File: config.mk
export PLATFORM = asap7
export DESIGN_NAME = fire2_expand_1_ofm_writer
export DESIGN_NICKNAME = d
export VERILOG_FILES = /design/src/rtl/fire2_pkg.sv /design/src/rtl/fire2_expand_1_ofm_writer_buf.sv /design/src/rtl/fire2_expand_1_ofm_writer.sv
export SDC_FILE = /design/constraint.sdc
export NUM_CORES = 2
export LEC_CHECK = 0
export ABC_AREA = 1
export BUFFER_PORTS_ARGS = -buffer_cell BUFx2_ASAP7_75t_R
export CAP_MARGIN = 20
export CORE_MARGIN = 2.5
export CORE_UTILIZATION = 38
export CORNER = TC
export DETAILED_ROUTE_END_ITERATION = 8
export PLACE_DENSITY = 0.65
export SYNTH_ARGS = -nofsm -noshare
export SYNTH_HDL_FRONTEND = slang
export SYNTH_SLANG_ARGS = --single-unit
File: constraint.sdc
# times in ps, capacitances in fF
create_clock -name clk -period 1060 [get_ports clk]
set_clock_uncertainty 10 [all_clocks]
set_input_delay 159 -clock clk [delete_from_list [all_inputs] [get_ports clk]]
set_output_delay 159 -clock clk [all_outputs]
set_load 1 [all_outputs]
File: src/rtl/fire2_pkg.sv
// Shared constants and types for the fire2 expand-1x1 output feature-map writer.
package fire2_pkg;
  localparam int WIDTH    = 16;
  localparam int DSP_NO   = 64;
  localparam int W_IN     = 64;
  localparam int H_IN     = 64;
  localparam int WR_LANES = 4;

  localparam int PIXELS = W_IN * H_IN;
  localparam int BEATS  = DSP_NO / WR_LANES;
  localparam int ADDR_W = $clog2(BEATS * PIXELS);
  localparam int BEAT_W = $clog2(BEATS);
  localparam int PIX_W  = $clog2(PIXELS);
  localparam int CH_W   = $clog2(DSP_NO);

  typedef logic [0:DSP_NO-1][WIDTH-1:0] ofm_vec_t;
  typedef enum logic [1:0] {IDLE, DRAIN, DONE} wr_state_t;
endpackage

File: src/rtl/fire2_expand_1_ofm_writer_buf.sv
// Two-entry ping-pong vector buffer: one entry fills while the other drains.
module ofm_pingpong_buf
  import fire2_pkg::*;
(
  input  logic                          clk,
  input  logic                          rst,
  input  logic                          push,
  input  logic [0:DSP_NO-1][WIDTH-1:0]  push_vec,
  input  logic                          pop,
  output logic [0:DSP_NO-1][WIDTH-1:0]  rd_vec_nxt,
  output logic [1:0]                    valid,
  output logic                          full
);
  ofm_vec_t   mem [2];
  logic       wptr;
  logic       rptr;
  logic       do_push;
  logic [1:0] set_v;
  logic [1:0] clr_v;

  assign full    = &valid;
  assign do_push = push & ~full;
  assign set_v   = do_push ? (wptr ? 2'b10 : 2'b01) : 2'b00;
  assign clr_v   = pop ? (rptr ? 2'b10 : 2'b01) : 2'b00;

  // The reader sees the entry it will own next cycle, so beat 0 of a
  // back-to-back vector can be registered on the same edge the old one frees.
  assign rd_vec_nxt = mem[rptr ^ pop];

  // NOTE: sequential state uses non-blocking assignments so every register
  // samples pre-edge values regardless of statement order.
  always_ff @(posedge clk) begin
    if (rst) begin
      wptr  <= 1'b0;
      rptr  <= 1'b0;
      valid <= 2'b00;
    end else begin
      if (do_push) wptr <= ~wptr;
      if (pop)     rptr <= ~rptr;
      valid <= (valid & ~clr_v) | set_v;
    end
  end

  // NOTE: the payload storage is deliberately not reset; the valid bits alone
  // decide which entry is live, and resetting wide storage only costs logic.
  always_ff @(posedge clk) begin
    if (do_push) mem[wptr] <= push_vec;
  end
endmodule

File: src/rtl/fire2_expand_1_ofm_writer.sv
// Writes each 64-channel pixel vector into WR_LANES banks in channel-major order.
module fire2_expand_1_ofm_writer
  import fire2_pkg::*;
(
  input  logic                             clk,
  input  logic                             rst,
  input  logic                             layer_en,
  input  logic                             ofm_valid,
  input  logic [0:DSP_NO-1][WIDTH-1:0]     ofm,
  output logic [WR_LANES-1:0]              wr_en,
  output logic [0:WR_LANES-1][ADDR_W-1:0]  wr_addr,
  output logic [0:WR_LANES-1][WIDTH-1:0]   wr_data,
  output logic                             busy,
  output logic                             done,
  output logic                             overrun
);
  wr_state_t                      state, state_nxt;
  logic [BEAT_W-1:0]              beat, beat_nxt;
  logic [PIX_W-1:0]               pix, pix_nxt;
  logic                           push;
  logic                           last_beat;
  logic [1:0]                     buf_valid;
  logic                           buf_full;
  ofm_vec_t                       rd_vec;
  logic [ADDR_W-1:0]              addr_nxt;
  logic [0:WR_LANES-1][WIDTH-1:0] lane_data;

  assign push      = ofm_valid & layer_en & (state != DONE);
  assign last_beat = (state == DRAIN) && (beat == BEAT_W'(BEATS - 1));

  ofm_pingpong_buf u_buf (
    .clk        (clk),
    .rst        (rst),
    .push       (push),
    .push_vec   (ofm),
    .pop        (last_beat),
    .rd_vec_nxt (rd_vec),
    .valid      (buf_valid),
    .full       (buf_full)
  );

  always_comb begin
    // NOTE: every variable gets a default before the case so no path infers a latch.
    state_nxt = state;
    beat_nxt  = beat;
    pix_nxt   = pix;
    unique case (state)
      IDLE: if (|buf_valid) state_nxt = DRAIN;
      DRAIN: begin
        if (last_beat) begin
          beat_nxt = '0;
          if (pix == PIX_W'(PIXELS - 1)) begin
            state_nxt = DONE;
          end else begin
            pix_nxt = pix + 1'b1;
            // While draining, a full buffer means the other entry is already waiting.
            state_nxt = buf_full ? DRAIN : IDLE;
          end
        end else begin
          beat_nxt = beat + 1'b1;
        end
      end
      DONE:    state_nxt = DONE;
      default: state_nxt = IDLE;
    endcase
  end

  // Outputs are registered, so the lane mux works on the next beat and pixel.
  always_comb begin
    addr_nxt  = ADDR_W'(beat_nxt) * ADDR_W'(PIXELS) + ADDR_W'(pix_nxt);
    lane_data = '0;
    for (int l = 0; l < WR_LANES; l++) begin
      lane_data[l] = rd_vec[CH_W'(beat_nxt) * CH_W'(WR_LANES) + CH_W'(l)];
    end
  end

  always_ff @(posedge clk) begin
    if (rst) begin
      state   <= IDLE;
      beat    <= '0;
      pix     <= '0;
      overrun <= 1'b0;
      wr_en   <= '0;
      wr_addr <= '0;
      wr_data <= '0;
    end else begin
      state <= state_nxt;
      beat  <= beat_nxt;
      pix   <= pix_nxt;
      if (push && buf_full) overrun <= 1'b1;
      wr_en <= {WR_LANES{state_nxt == DRAIN}};
      if (state_nxt == DRAIN) begin
        wr_data <= lane_data;
        for (int l = 0; l < WR_LANES; l++) wr_addr[l] <= addr_nxt;
      end
    end
  end

  assign busy = (|buf_valid) | (state == DRAIN);
  assign done = (state == DONE);
endmodule
; ---- Word level (Yosys, flattened, before mapping)
; Memories as Yosys holds them, arrays and structs flattened.
; Cells that the tools add are included.
[totals]
memories = 1
elab_cells = 78
mem_bits_rw = 2048
mem_bits_ro = 0
in_bits = 1028
register_bits = 104
latchBits = 0
[mem_list]
columns = memory, words, width, rd, rd_ports_with_merged_regs, write_ports, line_no
row1 = u_buf.mem, 2, 1024, 1, 0, 1, fire2_expand_1_ofm_writer_buf.sv:14  ; ofm_vec_t mem [2];
[op_classes]
bitwise = 15
reduce_logical = 5
shift = 0
n_mux = 28
div_mod_pow = 0
eq_ne = 6
addsub = 6
magnitude_cmp = 4
n_mul = 0
[op_table]
columns = operator, count
row1 = $bmux 16 s6, 4
row2 = $mux 16, 8
row3 = $mux 12, 3
row4 = $ge 7x7->1 const B, 4
row5 = $not 6->7, 4
row6 = $add 16x12->16, 1
row7 = $mux 2, 7
row8 = $add 12x1->12 const B, 1
row9 = $add 6x2->6 const B, 2
row10 = $eq 12x12->1 const B, 1
row11 = $mux 4, 2
row12 = $add 6x1->6 const B, 1
row13 = $pmux 2 s3, 1
row14 = $add 4x1->4 const B, 1
row15 = $eq 2x1->1 const B, 2
row16 = $eq 4x4->1 const B, 1
row17 = $and 1x1->1, 3
row18 = $mux 1, 3
row19 = $not 1->1, 3
row20 = $and 2x2->2, 1
row21 = $eq 2x2->1 const B, 1
row22 = $logic_and 1x1->1, 2
row23 = $logic_not 2->1, 1
row24 = $ne 2x2->1 const B, 1
row25 = 6 further kinds, 6

; ---- Logic depth before layout (Yosys ltp)
[depth]
word_depth = 9
ltp_mapped = 15
ltp_nobuf = 13

; ---- Cells and area by module
; Synthesis repeated with hierarchy kept, for this count alone.
[hier_totals]
cells_unflattened = 15274
hier_area_um2 = 1849.181
[by_module_without_submodules]
columns = module, seq_area_each_um2, area_per_inst_um2, cells_per_inst, instances
row1 = ofm_pingpong_buf, 598.363, 1529.632, 12313, 1
row2 = fire2_expand_1_ofm_writer, 28.868, 319.550, 2961, 1

; ---- Worst setup path before layout
; No wires, ideal clock.
[synth_path]
path_kind = input to register
start = input layer_en
end = memory u_buf.mem[1][1023] (netlist name)
setup_time_ps = 18.0
n_path_buf = 4
t_required_ps = 1032.0
stages = 10
setup_slack_ps = 627.8
arrival_time_ps = 404.2
cell_sequence = OA211x2 -> OA21x2 -> INVx1 -> OR2x2 -> BUFx3 -> BUFx2 -> BUFx2 -> BUFx2 -> NAND2x1 -> OA21x2
[synth_via]
elab_chain_len = 5
[synth_lines]
columns = element, line_no
row1 = from (decl), fire2_expand_1_ofm_writer.sv:7  ; input logic layer_en,
row2 = $and 1x1->1 (2 in a row), fire2_expand_1_ofm_writer.sv:28  ; assign push = ofm_valid & layer_en & (state != DONE);
row3 = $and 1x1->1, fire2_expand_1_ofm_writer_buf.sv:22  ; assign do_push = push & ~full;
row4 = $mux 1, fire2_expand_1_ofm_writer_buf.sv:47  ; if (do_push) mem[wptr] <= push_vec;
row5 = $mux 1 (implied by the code), fire2_expand_1_ofm_writer_buf.sv:47
row6 = to (decl), fire2_expand_1_ofm_writer_buf.sv:14
; Every way passes these cells.

; ---- Worst setup path after layout
[layout_path]
start = register state[1]
end = register wr_data[33] (netlist name)
[layout_via]
elab_chain_len = 9
word_cells_on_any_way = 17
classes_between = add/sub: 1 / eq/ne: 3 / mux: 8 / bitwise: 2 / reduce/logical: 2 / memory: 1
[layout_lines]
columns = element, line_no
row1 = from (decl), fire2_expand_1_ofm_writer.sv:17  ; wr_state_t state, state_nxt;
row2 = from (signal assigned), fire2_expand_1_ofm_writer.sv:87  ; state <= state_nxt;
row3 = $eq 2x1->1, "fire2_expand_1_ofm_writer.sv:29, fire2_expand_1_ofm_writer.sv:47"
row4 = $logic_and 1x1->1, fire2_expand_1_ofm_writer.sv:29  ; assign last_beat = (state == DRAIN) && (beat == BEAT_W'(BEATS - 1));
row5 = $mux 4, fire2_expand_1_ofm_writer.sv:50  ; if (last_beat) begin
row6 = $mux 4, fire2_expand_1_ofm_writer.sv:47  ; unique case (state)
row7 = $add 6x1->6, fire2_expand_1_ofm_writer.sv:73  ; lane_data[l] = rd_vec[CH_W'(beat_nxt) * CH_W'(WR_LANES) + CH_W'(l)];
row8 = $not 6->7 (implied by the code), fire2_expand_1_ofm_writer.sv:73
row9 = $bmux 16 s6, fire2_expand_1_ofm_writer.sv:73
row10 = $mux 16 (implied by the code) (2 in a row), fire2_expand_1_ofm_writer.sv:73
row11 = to (signal assigned), fire2_expand_1_ofm_writer.sv:93  ; wr_data <= lane_data;
row12 = to (decl), fire2_expand_1_ofm_writer.sv:12  ; output logic [0:WR_LANES-1][WIDTH-1:0] wr_data,
; Parallel ways exist; a longest one is shown, timed or not. The select of a mux whose other input is x is not followed.
; A chain may end at the register's enable or synchronous reset.

==> metrics.csv <==
stage,metric,value,unit
global_route,largest net degree at the start of global routing,157,
timing,Worst slew margin,-18.5,%
cts,CTS tree,built,
cells_and_area,Synth-to-Final Area Change,7.92,%
timing,Max Fclk,1440,MHz
cts,clock buffer depth,4,
place,Placed Cells incl. Taps,14400,
worst_setup_path,Critical-path top delay cell,NOR2x2,
run_status,status,finished with violations,
timing,RSZ-0062 raised after global routing,false,
hold_path,Hold Crit Start,ofm[804],
yosys,average cell area after synthesis,0.118,um^2
route,detailed-route via count,110000,
global_route,Total Routing Usage GR,11.5,%
yosys,post-synthesis register bit count,2151,
yosys,Mapped Area,0.00158,mm^2
cts,CTS root buf,BUFx16f,
route,via density per instance,7.52,
place,placer congestion estimate,0.600,
timing,final worst path period share,65.6,%
worst_setup_path,WS Path Type,reg2reg,
timing,Final Hold Fails,0,
route,DRC,0,
worst_setup_path,Worst path most repeated cell,NAND2x1,
hold_path,hold path cells,2,
worst_setup_path,Critical Path Fanout Max,57,
pwr,leakage,1.46,uW
timing,final setup TNS,0,ps
route,final WL,48.2,mm
worst_setup_path,startpoint types,flop,
worst_setup_path,depth of the worst register-to-register path,14,
cts,H-tree depth,3,
die,Ports,1163,
yosys,cell count after synthesis,13400,
global_route,GRT overflow,0,
die,die width,69.4,um
route,DR pass1 iterations,5,
cells_and_area,Fillers,20900,
place,Port Buf Inserts,1162,
timing,Setup Viol. Count Final,0,
worst_setup_path,WP data arrival,798,ps
timing,hold slack,37.5,ps
run_status,failing checks,max-slew violations,
cts,Num CTS Buffers,123,
hold_path,min-delay worst type,in2reg,
timing,actual transition at the worst max-transition pin,379,ps
yosys,register area share after synthesis,39.7,%
cells_and_area,final instance area,0.00170,mm^2
worst_setup_path,crit-path cells,"INVx2, NOR2x2, AND2x2, NOR2x2, BUFx10, BUFx24, NAND2x1, NAND2x1, AOI21x1, NAND2x1, NAND2x1, OAI21x1, AOI21x1, AOI21x1",
pwr,Peak VDD IR,2.97,mV
worst_setup_path,Required @ worst endpoint,1162,ps
die,die area,0.00482,mm^2
route,Starting DRT DRC Count,2004,
cts,"Clk Latency, worst-skew pair",135,ps
cts,clock sink count,2151,
cells_and_area,final net count,14900,
yosys,synth unique cells,28,
place,DP Area,0.00163,mm^2
cts,Setup Buffers After CTS,0,
job,Max Cap Viol,0,
yosys,syn_nets,14400,
pwr,PwrDens,4670,mW/mm^2
die,Row Count,237,
worst_setup_path,worst r2r src,state[1],
worst_setup_path,Reg-to-Reg End,wr_data[33],
yosys,Yosys top cell area share,39.7,%
cts,hold_buf cts,0,
cells_and_area,share of cells above drive strength 1,19.4,%
cts,Worst-path clk slew,21,ps
yosys,"area leader, netlist",DFFHQNx1,
cells_and_area,final instance count without filler cells,14700,
place,Detailed Place HPWL,36.7,mm
cts,post-cts gate resize count,0,
pwr,Tot Pwr,7950,uW
worst_setup_path,Worst R2R Setup Slack,364,ps
hold_path,hold endpoint,u_buf.mem[0][804],
global_route,vias in the first global route,93100,
route,Antenna Violating Nets Remaining,0,
cells_and_area,number of diodes,0,
yosys,synth top area cells,"DFFHQNx1, NOR2x1, NAND2x1",
die,Die Height,69.4,um
worst_setup_path,peak per-stage delay on the critical path,81,ps
route,drt wl/cell,3.28,um
die,Core ar.,0.00412,mm^2
timing,Final min period,696,ps
yosys,"Warnings, synthesis",1,
timing,max-slew violations,219,
global_route,first-pass GRT wire length,65.7,mm
die,Initial Util,38.3,%
worst_setup_path,Critical Path End Type,flop,
[worst max-delay path, delay by kind of cell (launching register included)]
family                 cells  cell delay (ps)
AO/OA/AOI/OAI              4               78
buffers and inverters      3              152
flip-flops                 1               65
AND/OR/NAND/NOR            7              263
[synth_stat cells, drive strengths merged]
cell,n
AOI21,535
NAND2,2001
OR2,1
BUF,979
OAI21,961
OA21,920
OR3,4
AO21,1642
NAND3,1
AND3,106
AOI211,1
AND4,1
OA211,1
AND2,221
DFFHQN,2151
OR4,1
XOR2,10
XNOR2,3
NOR2,2023
INV,1833
[where the power goes]
group | internal, uW | total, uW | switching (uW)
combinational | 965 | 2140 | 1170
clock | 1400 | 2290 | 896
sequential | 3250 | 3520 | 262
[cells in the final DEF, fill, tap and decap left out, types with 2 or more instances in the layout]
| cell | netlist | layout |
|---|---|---|
| NAND2x2 | 1 | 2 |
| DFFHQNx1 | 2151 | 2151 |
| BUFx2 | 875 | 1176 |
| NOR2x2 | 2 | 2 |
| XNOR2x2 | 3 | 3 |
| INVx3 | 0 | 17 |
| BUFx10 | 0 | 50 |
| BUFx4f | 8 | 21 |
| OAI21x1 | 961 | 961 |
| BUFx24 | 0 | 139 |
| INVx4 | 0 | 2 |
| AND3x1 | 106 | 106 |
| INVx2 | 3 | 3 |
| AND2x2 | 221 | 221 |
| BUFx3 | 61 | 81 |
| AO21x1 | 1642 | 1642 |
| OR3x1 | 4 | 4 |
| OA21x2 | 920 | 920 |
| XOR2x2 | 10 | 10 |
| AOI21x1 | 535 | 535 |
| BUFx6f | 17 | 45 |
| INVx5 | 0 | 3 |
| NOR2x1 | 2021 | 2021 |
| NAND2x1 | 2000 | 1999 |
| INVx1 | 1830 | 1828 |
| BUFx16f | 0 | 9 |
[how the worst max path moves through the flow]
stage | from | end | slack (ps) | cells after the start
6_report | state[1] | wr_data[33] | 364 | 14
5_1_grt | state[1] | wr_data[34] | 327 | 12
4_1_cts | state[1] | wr_data[34] | 420 | 11
3_5_place_dp | state[1] | wr_data[27] | 439 | 11
3_3_place_gp | state[1] | wr_data[28] | 444 | 11
2_1_floorplan | layer_en | u_buf.mem[1][1023] | 628 | 10
[cells by family after synthesis]
logic type                after synthesis  synth area share (%)
and+or+nand+nor                      4359                  24.2
AOI/OAI and AO/OA                    4060                  26.1
buffers and inverters                2812                  9.80
DFF                                  2151                  39.7
xor gates and xnor gates               13                 0.132
[registers in the layout, summed over array words and instances, names as in the netlist]
name	count
state	2
pix	12
u_buf.rptr	1
wr_addr	16
beat	4
overrun	1
u_buf.mem	2048
u_buf.wptr	1
wr_data	64
u_buf.valid	2
[final cells by class]
| class | instances | area, um^2 | share of cell area [%] |
|---|---|---|---|
| clock buffer | 193 | 66.3 | 3.89 |
| inverter | 1833 | 80.3 | 4.72 |
| sequential | 2151 | 627 | 36.8 |
| tap | 713 | 20.8 | 1.22 |
| timing repair buffer | 1329 | 110 | 6.43 |
| clock inverter | 23 | 2.57 | 0.151 |
| multi-input combinational | 8432 | 796 | 46.8 |
[stage by stage]
step / setup WS (ps) / utilization (%)
2_1_floorplan: 628 / -
3_3_place_gp: 444 / 39.5
3_5_place_dp: 439 / 39.5
4_1_cts: 420 / 41.2
5_1_grt: 327 / 41.3
6_report: 364 / 41.3
[layer usage]
| layer | routed length [um] | global-route usage [%] | up-vias |
|---|---|---|---|
| M7 | 0 | 0 | - |
| M6 | 10 | 0 | 0 |
| M5 | 2480 | 3.45 | 22 |
| M4 | 6580 | 5.22 | 995 |
| M3 | 20900 | 21.2 | 5883 |
| M2 | 18200 | 26.6 | 60900 |
| M1 | - | - | 42600 |
(Power assumes the default switching activity.)
